[src/rtl/cnn_buf_pkg.sv]
// Shared definitions for the conv window reader: output-map sizing, FSM encoding, window addressing.
// Latency: n/a (package).
// Backpressure: n/a (package).
package cnn_buf_pkg;

    typedef enum logic [2:0] {
        ST_IDLE    = 3'd0,
        ST_ISSUE   = 3'd1,
        ST_WAIT    = 3'd2,
        ST_PRESENT = 3'd3,
        ST_RELEASE = 3'd4
    } rd_state_t;

    // Number of window positions along the image width at stride 1.
    function automatic int unsigned out_w(input int unsigned img_w, input int unsigned kernel);
        return img_w - kernel + 1;
    endfunction

    // Number of window positions along the image height at stride 1.
    function automatic int unsigned out_h(input int unsigned img_h, input int unsigned kernel);
        return img_h - kernel + 1;
    endfunction

    // Linear buffer address of port k of the window whose top-left pixel is (row, col).
    // Ports are row-major inside the window.
    function automatic logic [31:0] win_addr(input logic [31:0] row, input logic [31:0] col,
                                             input int unsigned k, input int unsigned kernel,
                                             input int unsigned img_w);
        int unsigned kr;
        int unsigned kc;
        kr = k / kernel;
        kc = k % kernel;
        return (row + kr) * img_w + (col + kc);
    endfunction

endpackage

[src/rtl/conv_window_reader_win_addr_gen.sv]
// Maps a window position (row, col) to the packed per-port buffer addresses.
// Latency: purely combinational.
// Backpressure: none; output follows row/col.
module win_addr_gen
    import cnn_buf_pkg::*;
#(
    parameter int ADDR_WIDTH = 16,
    parameter int KERNEL     = 5,
    parameter int PORT_NUM   = 25,
    parameter int IMG_W      = 32
) (
    input  logic [ADDR_WIDTH-1:0]          row,
    input  logic [ADDR_WIDTH-1:0]          col,
    output logic [PORT_NUM*ADDR_WIDTH-1:0] addr_np
);

    for (genvar k = 0; k < PORT_NUM; k++) begin : g_port
        assign addr_np[k*ADDR_WIDTH +: ADDR_WIDTH] =
            ADDR_WIDTH'(win_addr(32'(row), 32'(col), k, KERNEL, IMG_W));
    end

endmodule

[src/rtl/conv_window_reader.sv]
// Read-side controller: scans every KERNEL x KERNEL window of a full ping-pong bank for the conv core.
// Latency: rd_en 1 cycle after bank_full[cur] seen in IDLE, win_valid 2 cycles after rd_en; >= 3 cycles/window.
// Backpressure: a presented window holds data/row/col stable and issues no read until win_ready.
module conv_window_reader
    import cnn_buf_pkg::*;
#(
    parameter int WIDTH      = 16,
    parameter int ADDR_WIDTH = 16,
    parameter int KERNEL     = 5,
    parameter int PORT_NUM   = 25,
    parameter int IMG_W      = 32,
    parameter int IMG_H      = 32
) (
    input  logic                          clk,
    input  logic                          rst_n,
    input  logic [1:0]                    bank_full,
    output logic [1:0]                    bank_release,
    output logic                          rd_bank_sel,
    output logic                          rd_en,
    output logic [PORT_NUM*ADDR_WIDTH-1:0] rd_addr_NP,
    input  logic [PORT_NUM*WIDTH-1:0]     rd_data_NP,
    output logic                          win_valid,
    input  logic                          win_ready,
    output logic [PORT_NUM*WIDTH-1:0]     win_data,
    output logic [ADDR_WIDTH-1:0]         win_row,
    output logic [ADDR_WIDTH-1:0]         win_col,
    output logic                          frame_done
);

    if (PORT_NUM != KERNEL * KERNEL) begin : g_bad_port_num
        $error("conv_window_reader: PORT_NUM must equal KERNEL*KERNEL");
    end
    if (longint'(IMG_W) * longint'(IMG_H) > (longint'(1) << ADDR_WIDTH)) begin : g_bad_img_size
        $error("conv_window_reader: IMG_W*IMG_H does not fit in ADDR_WIDTH");
    end

    localparam int unsigned OUT_W = out_w(IMG_W, KERNEL);
    localparam int unsigned OUT_H = out_h(IMG_H, KERNEL);
    localparam logic [ADDR_WIDTH-1:0] LAST_COL = ADDR_WIDTH'(OUT_W - 1);
    localparam logic [ADDR_WIDTH-1:0] LAST_ROW = ADDR_WIDTH'(OUT_H - 1);

    rd_state_t               state, state_nxt;
    logic                    cur, cur_nxt;
    logic [ADDR_WIDTH-1:0]   row, row_nxt;
    logic [ADDR_WIDTH-1:0]   col, col_nxt;
    logic                    capture;
    logic [PORT_NUM*ADDR_WIDTH-1:0] addr_nxt;

    // Addresses are generated from the next position and registered, so rd_addr_NP always
    // matches the row/col registers while still coming out of reset as zero.
    win_addr_gen #(
        .ADDR_WIDTH (ADDR_WIDTH),
        .KERNEL     (KERNEL),
        .PORT_NUM   (PORT_NUM),
        .IMG_W      (IMG_W)
    ) u_addr_gen (
        .row     (row_nxt),
        .col     (col_nxt),
        .addr_np (addr_nxt)
    );

    // FSM state register
    always_ff @(posedge clk or negedge rst_n) begin
        if (!rst_n) begin
            state <= ST_IDLE;
        end else begin
            state <= state_nxt;
        end
    end

    // Bank pointer and window position counters
    always_ff @(posedge clk or negedge rst_n) begin
        if (!rst_n) begin
            cur <= 1'b0;
            row <= '0;
            col <= '0;
        end else begin
            cur <= cur_nxt;
            row <= row_nxt;
            col <= col_nxt;
        end
    end

    // Read address register, tracks the window position
    always_ff @(posedge clk or negedge rst_n) begin
        if (!rst_n) begin
            rd_addr_NP <= '0;
        end else begin
            rd_addr_NP <= addr_nxt;
        end
    end

    // Window capture in the cycle the bank returns data for the last read
    always_ff @(posedge clk or negedge rst_n) begin
        if (!rst_n) begin
            win_data <= '0;
        end else if (capture) begin
            win_data <= rd_data_NP;
        end
    end

    // Next-state, position update and strobes
    always_comb begin
        state_nxt    = state;
        cur_nxt      = cur;
        row_nxt      = row;
        col_nxt      = col;
        capture      = 1'b0;
        rd_en        = 1'b0;
        win_valid    = 1'b0;
        bank_release = 2'b00;
        frame_done   = 1'b0;
        case (state)
            ST_IDLE: begin
                // Only the bank we own next matters; the other bank waits its turn.
                if (bank_full[cur]) begin
                    state_nxt = ST_ISSUE;
                end
            end
            ST_ISSUE: begin
                rd_en     = 1'b1;
                state_nxt = ST_WAIT;
            end
            ST_WAIT: begin
                capture   = 1'b1;
                state_nxt = ST_PRESENT;
            end
            ST_PRESENT: begin
                win_valid = 1'b1;
                if (win_ready) begin
                    if (row == LAST_ROW && col == LAST_COL) begin
                        state_nxt = ST_RELEASE;
                    end else begin
                        state_nxt = ST_ISSUE;
                        if (col == LAST_COL) begin
                            col_nxt = '0;
                            row_nxt = row + 1'b1;
                        end else begin
                            col_nxt = col + 1'b1;
                        end
                    end
                end
            end
            ST_RELEASE: begin
                bank_release = cur ? 2'b10 : 2'b01;
                frame_done   = 1'b1;
                row_nxt      = '0;
                col_nxt      = '0;
                cur_nxt      = ~cur;
                state_nxt    = ST_IDLE;
            end
            default: begin
                state_nxt = ST_IDLE;
            end
        endcase
    end

    assign rd_bank_sel = cur;
    assign win_row     = row;
    assign win_col     = col;

endmodule

[config.mk]
export PLATFORM = asap7
export DESIGN_NAME = conv_window_reader
export DESIGN_NICKNAME = d
export VERILOG_FILES = /design/src/rtl/cnn_buf_pkg.sv /design/src/rtl/conv_window_reader_win_addr_gen.sv /design/src/rtl/conv_window_reader.sv
export SDC_FILE = /design/constraint.sdc
export NUM_CORES = 1
export LEC_CHECK = 0
export ABC_AREA = 1
export BUFFER_PORTS_ARGS = -buffer_cell BUFx2_ASAP7_75t_R
export CELL_PAD_IN_SITES_DETAIL_PLACEMENT = 1
export CELL_PAD_IN_SITES_GLOBAL_PLACEMENT = 2
export CORE_MARGIN = 1
export CORE_UTILIZATION = 32
export CORNER = TC
export DETAILED_ROUTE_END_ITERATION = 8
export HOLD_SLACK_MARGIN = 8.0
export PLACE_DENSITY = 0.88
export SYNTH_ARGS = -nofsm -noshare
export SYNTH_HDL_FRONTEND = slang
export SYNTH_SLANG_ARGS = --single-unit
[constraint.sdc]
# times in ps, capacitances in fF
create_clock -name clk -period 613 [get_ports clk]
set_input_delay 91.95 -clock clk [delete_from_list [all_inputs] [get_ports clk]]
set_output_delay 91.95 -clock clk [all_outputs]
set_load 3 [all_outputs]
# [After elaboration in Yosys (flattened, before gate mapping)]
# Cells that the tools add are included.
[totals] wordCells=74 n_memories=0 out_inout_bits=838 inputBits=405 ramBits=0 latchBits=0 reg_bits=836 mem_bits_ro=0
[classes] n_reduce_logical=3 mul=0 magnitude_cmp=1 div=0 n_shift=0 bitwise_logic=1 n_eq_ne=8 mux=20 addsub=35
[op_table] op="adder 16 bit" count=25
[op_table] op="two-way mux 16 bit" count=6
[op_table] op="one-hot mux 16 bit (2 select lines)" count=2
[op_table] op="adder 16 x 1 -> 16 bit, second input constant" count=3
[op_table] op="adder 16 x 2 -> 16 bit, second input constant" count=2
[op_table] op="equality test 16 x 5 -> 1 bit, second input constant" count=2
[op_table] op="adder 11 x 2 -> 11 bit, second input constant" count=2
[op_table] op="adder 16 x 3 -> 16 bit, second input constant" count=1
[op_table] op="one-hot mux 3 bit (4 select lines)" count=1
[op_table] op="adder 11 x 1 -> 11 bit, second input constant" count=1
[op_table] op="adder 11 x 3 -> 11 bit, second input constant" count=1
[op_table] op="two-way mux 3 bit" count=3
[op_table] op="equality test 3 x 2 -> 1 bit, second input constant" count=2
[op_table] op="two-way mux 1 bit" count=6
[op_table] op="two-way mux 2 bit" count=2
[op_table] op="!= test 2 bit, second input constant" count=2
[op_table] op="equality test 3 x 1 -> 1 bit, second input constant" count=1
[op_table] op="equality test 3 bit, second input constant" count=1
[op_table] op="zero test 3 bit" count=1
[op_table] op="< comparator 1 x 2 -> 1 bit, second input constant" count=1
[op_table] op="AND reduction 2 bit" count=1
[op_table] op="logical AND 1 bit" count=1
[op_table] op="NOT 1 bit" count=1

# [Logic depth before layout (Yosys ltp)]
# Gate-level depths: netlist (run 1).
[depth] word_depth=7 mapped_depth=25 depth_no_buf=24

# [By module]
# A second synthesis (run 1) with hierarchy kept.
[unflattened] cells_unflattened=5369 hier_area_um2=714.887
[modules_own_cells] module="conv_window_reader" area_each_um2=459.941 cells_each=2866 seq_area_each_um2=316.911 n_inst=1
[modules_own_cells] module="win_addr_gen" area_each_um2=254.946 cells_each=2503 seq_area_each_um2=0.000 n_inst=1

# [Least setup slack after synthesis (run 1)]
# OpenSTA, ideal clock, no wires.
[synth_timing] path_kind="reg2reg" start="register rd_addr_NP[384] (netlist name)" end="register rd_addr_NP[95]" setup_ps=18.9 arrival_time_ps=633.7 path_slack_ps=-39.6 synth_period_minus_slack_ps=652.6 path_stages_with_launch=20 required_time_ps=594.1 path_buffers=0 cell_sequence="DFFASRHQNx1 NOR2x2 AND2x2 NAND2x1 NOR2x1 NAND3x1 NOR2x1 AOI21x1 NOR2x1 NOR2x1 AO32x1 FAx1 INVx1 FAx1 MAJx2 AOI21x1 NAND2x1 AOI21x1 AOI21x1 XOR2x2"
[synth_lines] element="end signal: assignment" line="conv_window_reader.sv:89" source="rd_addr_NP <= addr_nxt;"
[synth_lines] element="end: declaration" line="conv_window_reader.sv:20" source="output logic [PORT_NUM*ADDR_WIDTH-1:0] rd_addr_NP,"

# [Final worst setup path (run 1)]
[layout_timing] start="register state[2]" end="register rd_addr_NP[191]"
[layout_via] elab_chain_len=4 elab_cells_between_ends=7 classes_between="3 x add/sub; 2 x eq/ne; 2 x mux"
[layout_rtl] element="start: declaration" line="conv_window_reader.sv:42" source="rd_state_t state, state_nxt;"
[layout_rtl] element="start signal: assignment" line="conv_window_reader.sv:67" source="state <= state_nxt;"
[layout_rtl] element="equality test 3 bit / equality test 3 x 2 -> 1 bit (equally long branches)" line="conv_window_reader.sv:113" source="case (state)"
[layout_rtl] element="one-hot mux 16 bit (2 select lines) *" line="conv_window_reader.sv:113"
[layout_rtl] element="named net row_nxt[6]" line="conv_window_reader.sv:44" source="logic [ADDR_WIDTH-1:0] row, row_nxt;"
[layout_rtl] element="adder 11 x 2 -> 11 bit *" line="cnn_buf_pkg.sv:33" source="return (row + kr) * img_w + (col + kc);"
[layout_rtl] element="adder 16 bit *" line="cnn_buf_pkg.sv:33"
[layout_rtl] element="named net addr_nxt[191]" line="conv_window_reader.sv:47" source="logic [PORT_NUM*ADDR_WIDTH-1:0] addr_nxt;"
# The timed path passes the listed nets; every way through them passes the cells marked *.
# A chain may end at the register's enable or synchronous reset.

==> results of run 1 <==
-- worst min path at each step --
stage	from	depth (start not counted)	endpoint
detailed placement	win_data[13]	2	win_data[13]
global route	rd_data_NP[107]	2	win_data[107]
finish	rd_data_NP[91]	2	win_data[91]
CTS	rd_data_NP[3]	2	win_data[3]
floorplan	rst_n	0	rd_addr_NP[102]
global placement	win_row[15]	1	win_row[15]
-- sequential cells by signal, summed over array words and instances, names as in the netlist --
register	flops
state	3
rd_bank_sel	1
win_data	400
rd_addr_NP	276
win_col	11
win_row	16
-- synthesized netlist by cell type, drive strengths merged --
library cell / number / area share [%]
AND2: 110 / 1.5
AND3: 26 / 0.35
AND4: 4 / 0.062
AO21: 476 / 6.4
AO22: 2 / 0.040
AO221: 3 / 0.067
AO32: 3 / 0.053
AOI21: 198 / 3.5
AOI211: 4 / 0.11
AOI22: 4 / 0.089
BUF: 285 / 3.3
DFFASRHQN: 707 / 41
FA: 36 / 1.1
INV: 1095 / 7.4
MAJ: 52 / 1.0
NAND2: 536 / 7.3
NAND3: 60 / 1.5
NOR2: 836 / 11
NOR3: 16 / 0.41
OA21: 36 / 0.56
OA211: 1 / 0.018
OAI21: 213 / 3.8
OAI22: 1 / 0.022
OR2: 10 / 0.13
OR3: 8 / 0.11
OR4: 2 / 0.031
TIEHI: 1 / 0.0067
XNOR2: 65 / 1.6
XOR2: 300 / 7.3
-- metrics by stage --
step	hold slack [ps]	setup TNS, ps	std cells	setup WS (ps)	util [%]
2_1_floorplan	70.79	-94.17	5796	-17.80	-
5_1_grt	9.125	-183.9	8078	-11.66	42.61
6_report	18.44	0	8078	0.5389	42.61
3_3_place_gp	75.74	-38.26	7550	-7.465	39.49
4_1_cts	8.077	-0.3996	7983	-0.3996	41.99
3_5_place_dp	76.63	-259.2	7550	-16.23	39.49
-- metal layers --
layer	GRT usage (%)	up-vias	part of all wire, %
M5	4.228	8	5.4
M7	0	-	0.011
M6	0	2	0
M2	28.33	31160	32
M1	-	19340	-
M3	29.23	4322	49
M4	6.125	943	14
-- cell families (layout without fill, tap and decap cells) --
kind of cell               Yosys count  count (layout)  synth area share [%]
other                                1             707              0.006677
xor gates and xnor gates           365             366                 8.938
DFF                                707             707                 40.91
and+or+nand+nor                   1608            1608                 22.70
adders and majority gates           88              88                 2.163
buffers and inverters             1380            3243                 10.65
AOI/OAI and AO/OA                  941             941                 14.63
-- power groups by stage --
stage	combinational, mW	clock, mW	sequential (mW)
2_1_floorplan	2.66	0	2.23
3_3_place_gp	3.88	0	2.28
3_5_place_dp	3.91	0	2.29
4_1_cts	3.98	1.35	2.26
5_1_grt	4.17	1.39	2.29
6_report	4.02	1.33	2.26
-- critical path, cell delays in order (launching register included) --
cell and delay [ps]:
DFFASRHQNx1 71, INVx2 22, NOR2x2 16, NAND2x2 27, BUFx6f 32, NOR3x1 30
NAND2x1 24, OAI21x1 18, INVx1 18, NOR2x2 15, NAND2x1 30, NOR2x2 40
BUFx3 31, NAND2x1 18, NOR2x1 15, NAND2x1 31, NAND2x2 29, NAND2x1 28
AOI21x1 23, AOI21x1 22, NAND3x1 14, NAND2x1 14
-- final cells by class --
cell class / instances / area (µm²)
tie cells: 707 / 30.92
inverters: 1095 / 48.80
flip-flops and latches: 707 / 268.0
clock buffers: 58 / 21.08
repair buffers: 2070 / 163.0
clock inverters: 20 / 2.683
well taps: 418 / 12.19
fillers: 13490 / 1170
multi-input cells: 3003 / 321.7
-- what timing repair did --
action / 4_1_cts / 5_1_grt
pin swaps: 13 / 80
setup buffers: 13 / 93
cloned: 0 / 1
setup endpoints to repair: 87 / 94
resized for setup: 23 / 69
hold endpoints to repair: 360 / 0
hold buffers: 342 / 0
==> impl_metrics.json, run 1 <==
{
  "fp-row-count": 167,
  "chipHeight_um": 47.25,
  "grt_start_max_net_pins": 96,
  "layout_common_cells": "BUFx2 (1585), INVx1 (1047), NOR2x1 (793), DFFASRHQNx1 (707), TIEHIx1 (707)",
  "track_usage_pct": 13.89,
  "power.internal_mw": 4.291,
  "power_frac_comb_pct": 52.8,
  "wl_per_cell_um": 3.339,
  "tightest_slew_ps": 223.9,
  "drive_above_1_share_pct": 37.53,
  "p_sw_mw": 3.323,
  "wl_m4_mm": 3.814,
  "place_area_um2": 804.8,
  "p_total_mw": 7.615,
  "drc": 0,
  "wirelength_mm": 26.97,
  "clockBufferDepth": 3,
  "maxCapViolCount": 0,
  "dr.first_iter.drc_count": 1089,
  "post-route-period-util_pct": 99.91,
  "nNetsFinal": 8068,
  "io_pins": 1243,
  "clkTransAtPathRegs_ps": 18,
  "die_w_um": 47.25,
  "sw_frac_of_total_pct": 43.64,
  "critPathMaxFanout": 12,
  "crit-reg2reg-launch": "state[2]",
  "numCtsBuffers": 43,
  "max_freq_ghz": 1.633,
  "cts_sinks": 707,
  "cts_tree": "done",
  "synth_sequential_area_ratio_pct": 40.91,
  "syn_area_um2": 655.1,
  "m2_length_mm": 8.538,
  "via_per_inst": 6.905,
  "seqPwrFrac_pct": 29.7,
  "path_class": "reg2reg",
  "dieArea_um2": 2232,
  "p_per_area_nw_per_um2": 8769,
  "end_kind": "flop",
  "rsz0062_at_grt": "yes",
  "start_util_pct": 32.14,
  "p_leak_nw": 716.8,
  "root_buffer": "BUFx16f",
  "maxSlewViolCount": 0,
  "setup_viol": 0,
  "crit_path_end": "rd_addr_NP[191]",
  "routabilityCongestion": 0.6542,
  "reg2reg_to": "rd_addr_NP[191]",
  "grt_pass1_wl_mm": 36.10,
  "worst_ep_arrival_time_ps": 685,
  "r2r_setup_slack_ps": 0.5,
  "period_needed_ps": 612.5,
  "start_kind": "flop",
  "coreArea_um2": 2038,
  "finalHoldViolations": 0,
  "final_common_cell": "BUFx2",
  "insertion_delay_ps": 99,
  "ys_ff_latch": 707,
  "ir_drop_uv": 3559,
  "dr_wl_m3_mm": 13.16,
  "slew_headroom_pct": 30.04,
  "io_buffers": 1242,
  "overflow": 0,
  "antenna_cells": 0,
  "yosysWarnings": 1,
  "min_path_type": "in2reg",
  "synth.distinct_cells": 39,
  "syn_avg_cell_area_um2": 0.1287,
  "cts_max_level": 2,
  "skew_ps": 14.33,
  "drt.antenna.violating_nets": 0,
  "crit_start": "state[2]",
  "grt_pass1_vias": 50460,
  "rr_worst_depth": 21,
  "syn_inst": 5090,
  "final_area_um2": 868.4,
  "dp_hpwl_mm": 22.44,
  "outcome": "finished clean",
  "syn2layout_area_growth_pct": 32.57,
  "dr.pass1.iters": 5,
  "required_ps": 685,
  "clockPowerShare_pct": 17.5,
  "vias": 55780
}
No activity file was read; power rests on OpenSTA's default activity.
==> inputs of run 2 (changes only) <==
==> constraint.sdc (replaced) <==
# times in ps, capacitances in fF
create_clock -name clk -period 613 [get_ports clk]
set_input_delay 0 -clock clk [delete_from_list [all_inputs] [get_ports clk]]
set_output_delay 0 -clock clk [all_outputs]
set_load 3 [all_outputs]
==> impl_metrics.json, run 2 (synthesis results as in run 1) <==
{
  "outcome": "finished with violations",
  "violations": "slew limit",
  "p_per_area_nw_per_um2": 8795,
  "max_freq_ghz": 1.642,
  "io_pins": 1243,
  "r2r_setup_slack_ps": 4,
  "vias": 71030,
  "dp.cells": 7460,
  "clockBufferDepth": 3,
  "cts_tree": "done",
  "final-instance-count-excl-fill": 9877,
  "maxSlewViolCount": 25,
  "fillerInstances": 14770,
  "nNetsFinal": 9864,
  "clkTransAtPathRegs_ps": 25,
  "cts_sinks": 707,
  "cts_max_level": 2,
  "drc": 0,
  "grt_pass1_wl_mm": 42.01,
  "insertion_delay_ps": 97,
  "dp_hpwl_mm": 22.22,
  "layout_common_cells": "BUFx2 (3477), INVx1 (1045), NOR2x1 (797), DFFASRHQNx1 (707), TIEHIx1 (707)",
  "worst_ep_arrival_time_ps": 682,
  "chipHeight_um": 47.25,
  "track_usage_pct": 16.22,
  "critPathMaxFanout": 11,
  "dr.first_iter.drc_count": 1529,
  "tightest_slew_ps": 333.2,
  "crit_start": "rd_addr_NP[323]",
  "min_path_type": "in2reg",
  "final_common_cell": "BUFx2",
  "dieArea_um2": 2232,
  "via_per_inst": 7.192,
  "die_w_um": 47.25,
  "required_ps": 685,
  "grt_start_max_net_pins": 132,
  "coreArea_um2": 2038,
  "crit_path_end": "rd_addr_NP[79]",
  "end_kind": "flop",
  "period_needed_ps": 609.1,
  "dr.pass1.iters": 5,
  "start_kind": "flop",
  "whs_ps": 12.14,
  "start_util_pct": 32.14,
  "path_class": "reg2reg",
  "slew_headroom_pct": -4.132,
  "fp-row-count": 167,
  "antenna_cells": 0,
  "finalHoldViolations": 0,
  "post-route-period-util_pct": 99.36,
  "p_total_mw": 8.790,
  "largest_reg_flops": 400,
  "maxCapViolCount": 0,
  "crit-reg2reg-launch": "rd_addr_NP[323]",
  "skew_ps": 13.68,
  "holdPathStages": 7,
  "top_register": "win_data",
  "setup_viol": 0,
  "grt_pass1_vias": 57900,
  "numCtsBuffers": 44,
  "io_buffers": 1242,
  "routabilityCongestion": 0.6397,
  "root_buffer": "BUFx16f",
  "rsz0062_at_grt": "yes",
  "p_leak_nw": 831.0,
  "wl_per_cell_um": 3.695,
  "drive_above_1_share_pct": 49.49,
  "syn2layout_area_growth_pct": 52.57,
  "rr_worst_depth": 21,
  "ir_drop_uv": 5157,
  "overflow": 0,
  "reg2reg_to": "rd_addr_NP[79]",
  "wirelength_mm": 36.49,
  "drt.antenna.violating_nets": 0
}
-- run 2: repair_timing --
item | 4_1_cts | 5_1_grt
endpoints found under the hold margin | 698 | 328
setup buffers | 16 | 85
hold buffers | 1514 | 719
pin swaps | 15 | 64
setup endpoints to repair | 56 | 96
-- run 2: layer usage --
metal | wire length (µm) | share of wire [%] | vias to the layer above | track usage [%]
M5 | 3068 | 8.4 | 124 | 6.835
M4 | 6217 | 17 | 1762 | 6.228
M2 | 10170 | 28 | 38120 | 32.13
M6 | 123 | 0.34 | 18 | 0.3665
M3 | 16880 | 46 | 8079 | 34.00
M7 | 30 | 0.082 | - | 0.06941
M1 | - | - | 22930 | -
-- run 2: report_power, final --
part           internal, mW  switching [mW]  leakage [nW]  total (mW)
Sequential             1.92           0.459           117        2.38
Combinational          2.08            2.94           676        5.02
Clock                 0.798           0.594          38.0        1.39
Total                  4.80            3.99           831        8.79
-- run 2: stage by stage --
step	util (%)	instance area, µm²	setup slack, ps	TNS (ps)
final	49.04	999.5	3.909	0
after global routing	49.04	999.5	-8.567	-106.7
after CTS	45.88	935.0	-4.720	-9.325
after detailed placement	39.06	796.1	-14.53	-102.0
after global placement	39.06	796.1	-11.02	-20.40
after floorplan	-	686.6	-14.20	-56.05
-- run 2: worst min-delay path by stage --
stage,startpoint,endpoint
2_1_floorplan,rst_n,rd_addr_NP[102]
3_3_place_gp,rst_n,rd_addr_NP[158]
3_5_place_dp,rst_n,rd_addr_NP[335]
4_1_cts,rd_data_NP[167],win_data[167]
5_1_grt,rd_data_NP[377],win_data[377]
6_report,rd_data_NP[54],win_data[54]
-- run 2: worst max-delay path: stages (launching register included) --
cell and delay [ps]:
DFFASRHQNx1 67, BUFx3 26, NOR2x1 16, BUFx3 24, NAND3x1 23, NOR2x2 27
NAND2x1 24, NAND2x1 14, AOI21x1 26, NOR2x1 32, NAND2x1 21, NOR2x1 19
BUFx6f 23, NAND2x1 15, XOR2x2 34, BUFx3 33, XOR2x2 44, AND2x2 22
AND2x2 20, NAND2x1 12, NAND2x1 12, XOR2x2 33
-- run 2: cell type report --
type	count	area (µm²)	share of cell area, %
clock buffers	57	20.97	2.098
clock inverters	25	4.884	0.4887
inverters	1095	48.80	4.883
multi-input cells	3002	321.8	32.20
flip-flops and latches	707	268.0	26.82
well taps	418	12.19	1.220
tie cells	707	30.92	3.094
repair buffers	3866	291.9	29.21
==> inputs of run 3 (changes only) <==
CELL_PAD_IN_SITES_DETAIL_PLACEMENT = not set   (was 1)
CELL_PAD_IN_SITES_GLOBAL_PLACEMENT = not set   (was 2)
CORE_AREA = 1 1 41.9 42.1   (was not set)
CORE_MARGIN = not set   (was 1)
CORE_UTILIZATION = not set   (was 32)
DIE_AREA = 0 0 42.9 43.1   (was not set)
PLACE_DENSITY = 0.73   (was 0.88)
==> impl_metrics.json, run 3 (synthesis results as in run 1) <==
{
  "outcome": "finished with violations",
  "violations": "slew limit",
  "final_common_cell": "BUFx2",
  "path_class": "reg2reg",
  "power_frac_comb_pct": 58.9,
  "ir_drop_uv": 4205,
  "nNetsFinal": 10040,
  "finalHoldViolations": 0,
  "p_leak_nw": 822.7,
  "overflow": 0,
  "io_pins": 1243,
  "critPathMaxFanout": 5,
  "worstHoldStart": "rd_data_NP[115]",
  "final_area_um2": 1002,
  "sw_frac_of_total_pct": 45.56,
  "final-instance-count-excl-fill": 10010,
  "start_kind": "flop",
  "period_needed_ps": 611.7,
  "dr.first_iter.drc_count": 1842,
  "clockPowerShare_pct": 13.0,
  "dp_hpwl_mm": 21.33,
  "drt.antenna.violating_nets": 0,
  "grt_pass1_vias": 55920,
  "slowest_delay_ps": 76,
  "clockBufferDepth": 3,
  "path_delay_family": "simple AND/OR/NAND/NOR gates",
  "grt_pass1_wl_mm": 38.86,
  "die_w_um": 42.90,
  "maxCapViolCount": 0,
  "root_buffer": "BUFx8",
  "maxSlewViolCount": 40,
  "cp.buffers_inverters": 3,
  "grt_start_max_net_pins": 125,
  "place_area_um2": 792.0,
  "crit_top_cell": "NAND2x1",
  "tightest_slew_ps": 348.5,
  "worst_ep_arrival_time_ps": 693,
  "start_util_pct": 39.36,
  "layout_common_cells": "BUFx2 (3707), INVx1 (1047), NOR2x1 (803), DFFASRHQNx1 (707), TIEHIx1 (707)",
  "wirelength_mm": 32.58,
  "max_freq_ghz": 1.635,
  "crit-reg2reg-launch": "rd_addr_NP[322]",
  "min_path_type": "in2reg",
  "seqPwrFrac_pct": 28.0,
  "drive_above_1_share_pct": 50.17,
  "syn2layout_area_growth_pct": 52.91,
  "post-route-period-util_pct": 99.79,
  "cts_max_level": 2,
  "vias": 72070,
  "cts_sinks": 707,
  "antenna_cells": 0,
  "slew_headroom_pct": -8.914,
  "via_per_inst": 7.201,
  "dr.pass1.iters": 6,
  "routabilityCongestion": 0.6946,
  "tns_ps": 0,
  "insertion_delay_ps": 106,
  "numCtsBuffers": 42,
  "required_ps": 694,
  "cpMaxStageDelayCell": "DFFASRHQNx1",
  "fp-row-count": 151,
  "chipHeight_um": 43.10,
  "rsz0062_at_grt": "yes",
  "dp.cells": 7388,
  "top_register": "win_data",
  "setup_viol": 0,
  "p_per_area_nw_per_um2": 8317,
  "p_sw_mw": 3.795,
  "crit_start": "rd_addr_NP[322]",
  "wl_per_cell_um": 3.255,
  "largest_reg_flops": 400,
  "power.internal_mw": 4.535,
  "end_kind": "flop",
  "drc": 0,
  "dieArea_um2": 1849,
  "clkTransAtPathRegs_ps": 18,
  "track_usage_pct": 17.84,
  "skew_ps": 13.01,
  "coreArea_um2": 1664,
  "io_buffers": 1242,
  "cts_tree": "done",
  "path_cells": "NOR2x1 > NAND2x1 > NOR2x1 > NAND3x1 > AOI21x1 > BUFx3 > NAND2x1 > NOR3x1 > NAND2x2 > BUFx6f > NOR2x2 > XOR2x2 > NAND2x1 > NAND2x1 > INVx1 > NAND2x1 > NOR2x1 > NAND2x1 > NAND2x1 > XOR2x2"
}
-- run 3: cell count changes in the layout (fill, tap and decap cells not counted), sizes merged --
cell | before | now
BUF | 3923 | 4098
INV | 1111 | 1108
-- run 3: final cells by class --
cell class,count,area (µm²)
Fill cell,6989,662.7
Timing Repair Buffer,4043,303.4
Clock inverter,22,4.476
Sequential cell,707,268.0
Inverter,1095,48.77
Tap cell,378,11.02
Multi-Input combinational cell,3002,320.4
Clock buffer,55,14.68
Tie cell,707,30.92
-- run 3: metrics by stage --
| step | util, % | setup slack (ps) | hold slack, ps | power [mW] |
|---|---|---|---|---|
| 2_1_floorplan | - | -14.20 | -21.16 | 4.881 |
| 3_3_place_gp | 47.58 | -5.933 | 23.88 | 6.074 |
| 3_5_place_dp | 47.58 | -17.62 | 21.21 | 6.098 |
| 4_1_cts | 55.32 | -6.976 | -43.37 | 7.804 |
| 5_1_grt | 60.18 | -9.977 | 4.989 | 8.444 |
| 6_report | 60.18 | 1.298 | 9.723 | 8.331 |
-- run 3: timing repair --
item,CTS,global route
hold endpoints to repair,608,330
gates cloned,0,0
endpoints found under the setup margin,77,107
setup buffers,3,79
pin swaps,5,47
hold buffers,1495,967
-- run 3: metal layers --
layer / vias up / routed length (µm) / global-route usage [%]
M1: 23280 / - / -
M2: 36800 / 8468 / 36.92
M3: 9847 / 14180 / 35.08
M4: 1938 / 6634 / 8.547
M5: 179 / 3052 / 7.387
M6: 30 / 142 / 0.09954
M7: - / 107 / 0.1764
-- run 3: worst paths after layout --
| check | end | slack [ps] | depth (start not counted) |
|---|---|---|---|
| hold reg to reg | win_row[15] | 82 | 1 |
| setup / recovery | rd_addr_NP[222] | 1 | 20 |
| setup reg to reg | rd_addr_NP[222] | 1 | 20 |
| min in group asynchronous | win_data[349] | 18 | 6 |
| max in group asynchronous | win_data[51] | 367 | 8 |
| hold / removal | win_data[115] | 10 | 7 |
-- run 3: worst register-to-register path, stage by stage (launching register included) --
cell and delay, ps:
DFFASRHQNx1 76, NOR2x1 27, NAND2x1 24, NOR2x1 26, NAND3x1 30, AOI21x1 29
BUFx3 33, NAND2x1 15, NOR3x1 29, NAND2x2 31, BUFx6f 26, NOR2x2 16
XOR2x2 53, NAND2x1 18, NAND2x1 25, INVx1 25, NAND2x1 28, NOR2x1 18
NAND2x1 16, NAND2x1 12, XOR2x2 33
-- run 3: power groups by stage --
| stage | clock network [mW] | registers (mW) | logic (mW) |
|---|---|---|---|
| floorplan | 0 | 2.22 | 2.66 |
| global placement | 0 | 2.27 | 3.80 |
| detailed placement | 0 | 2.28 | 3.82 |
| CTS | 1.07 | 2.25 | 4.48 |
| global route | 1.12 | 2.34 | 4.99 |
| finish | 1.09 | 2.34 | 4.91 |
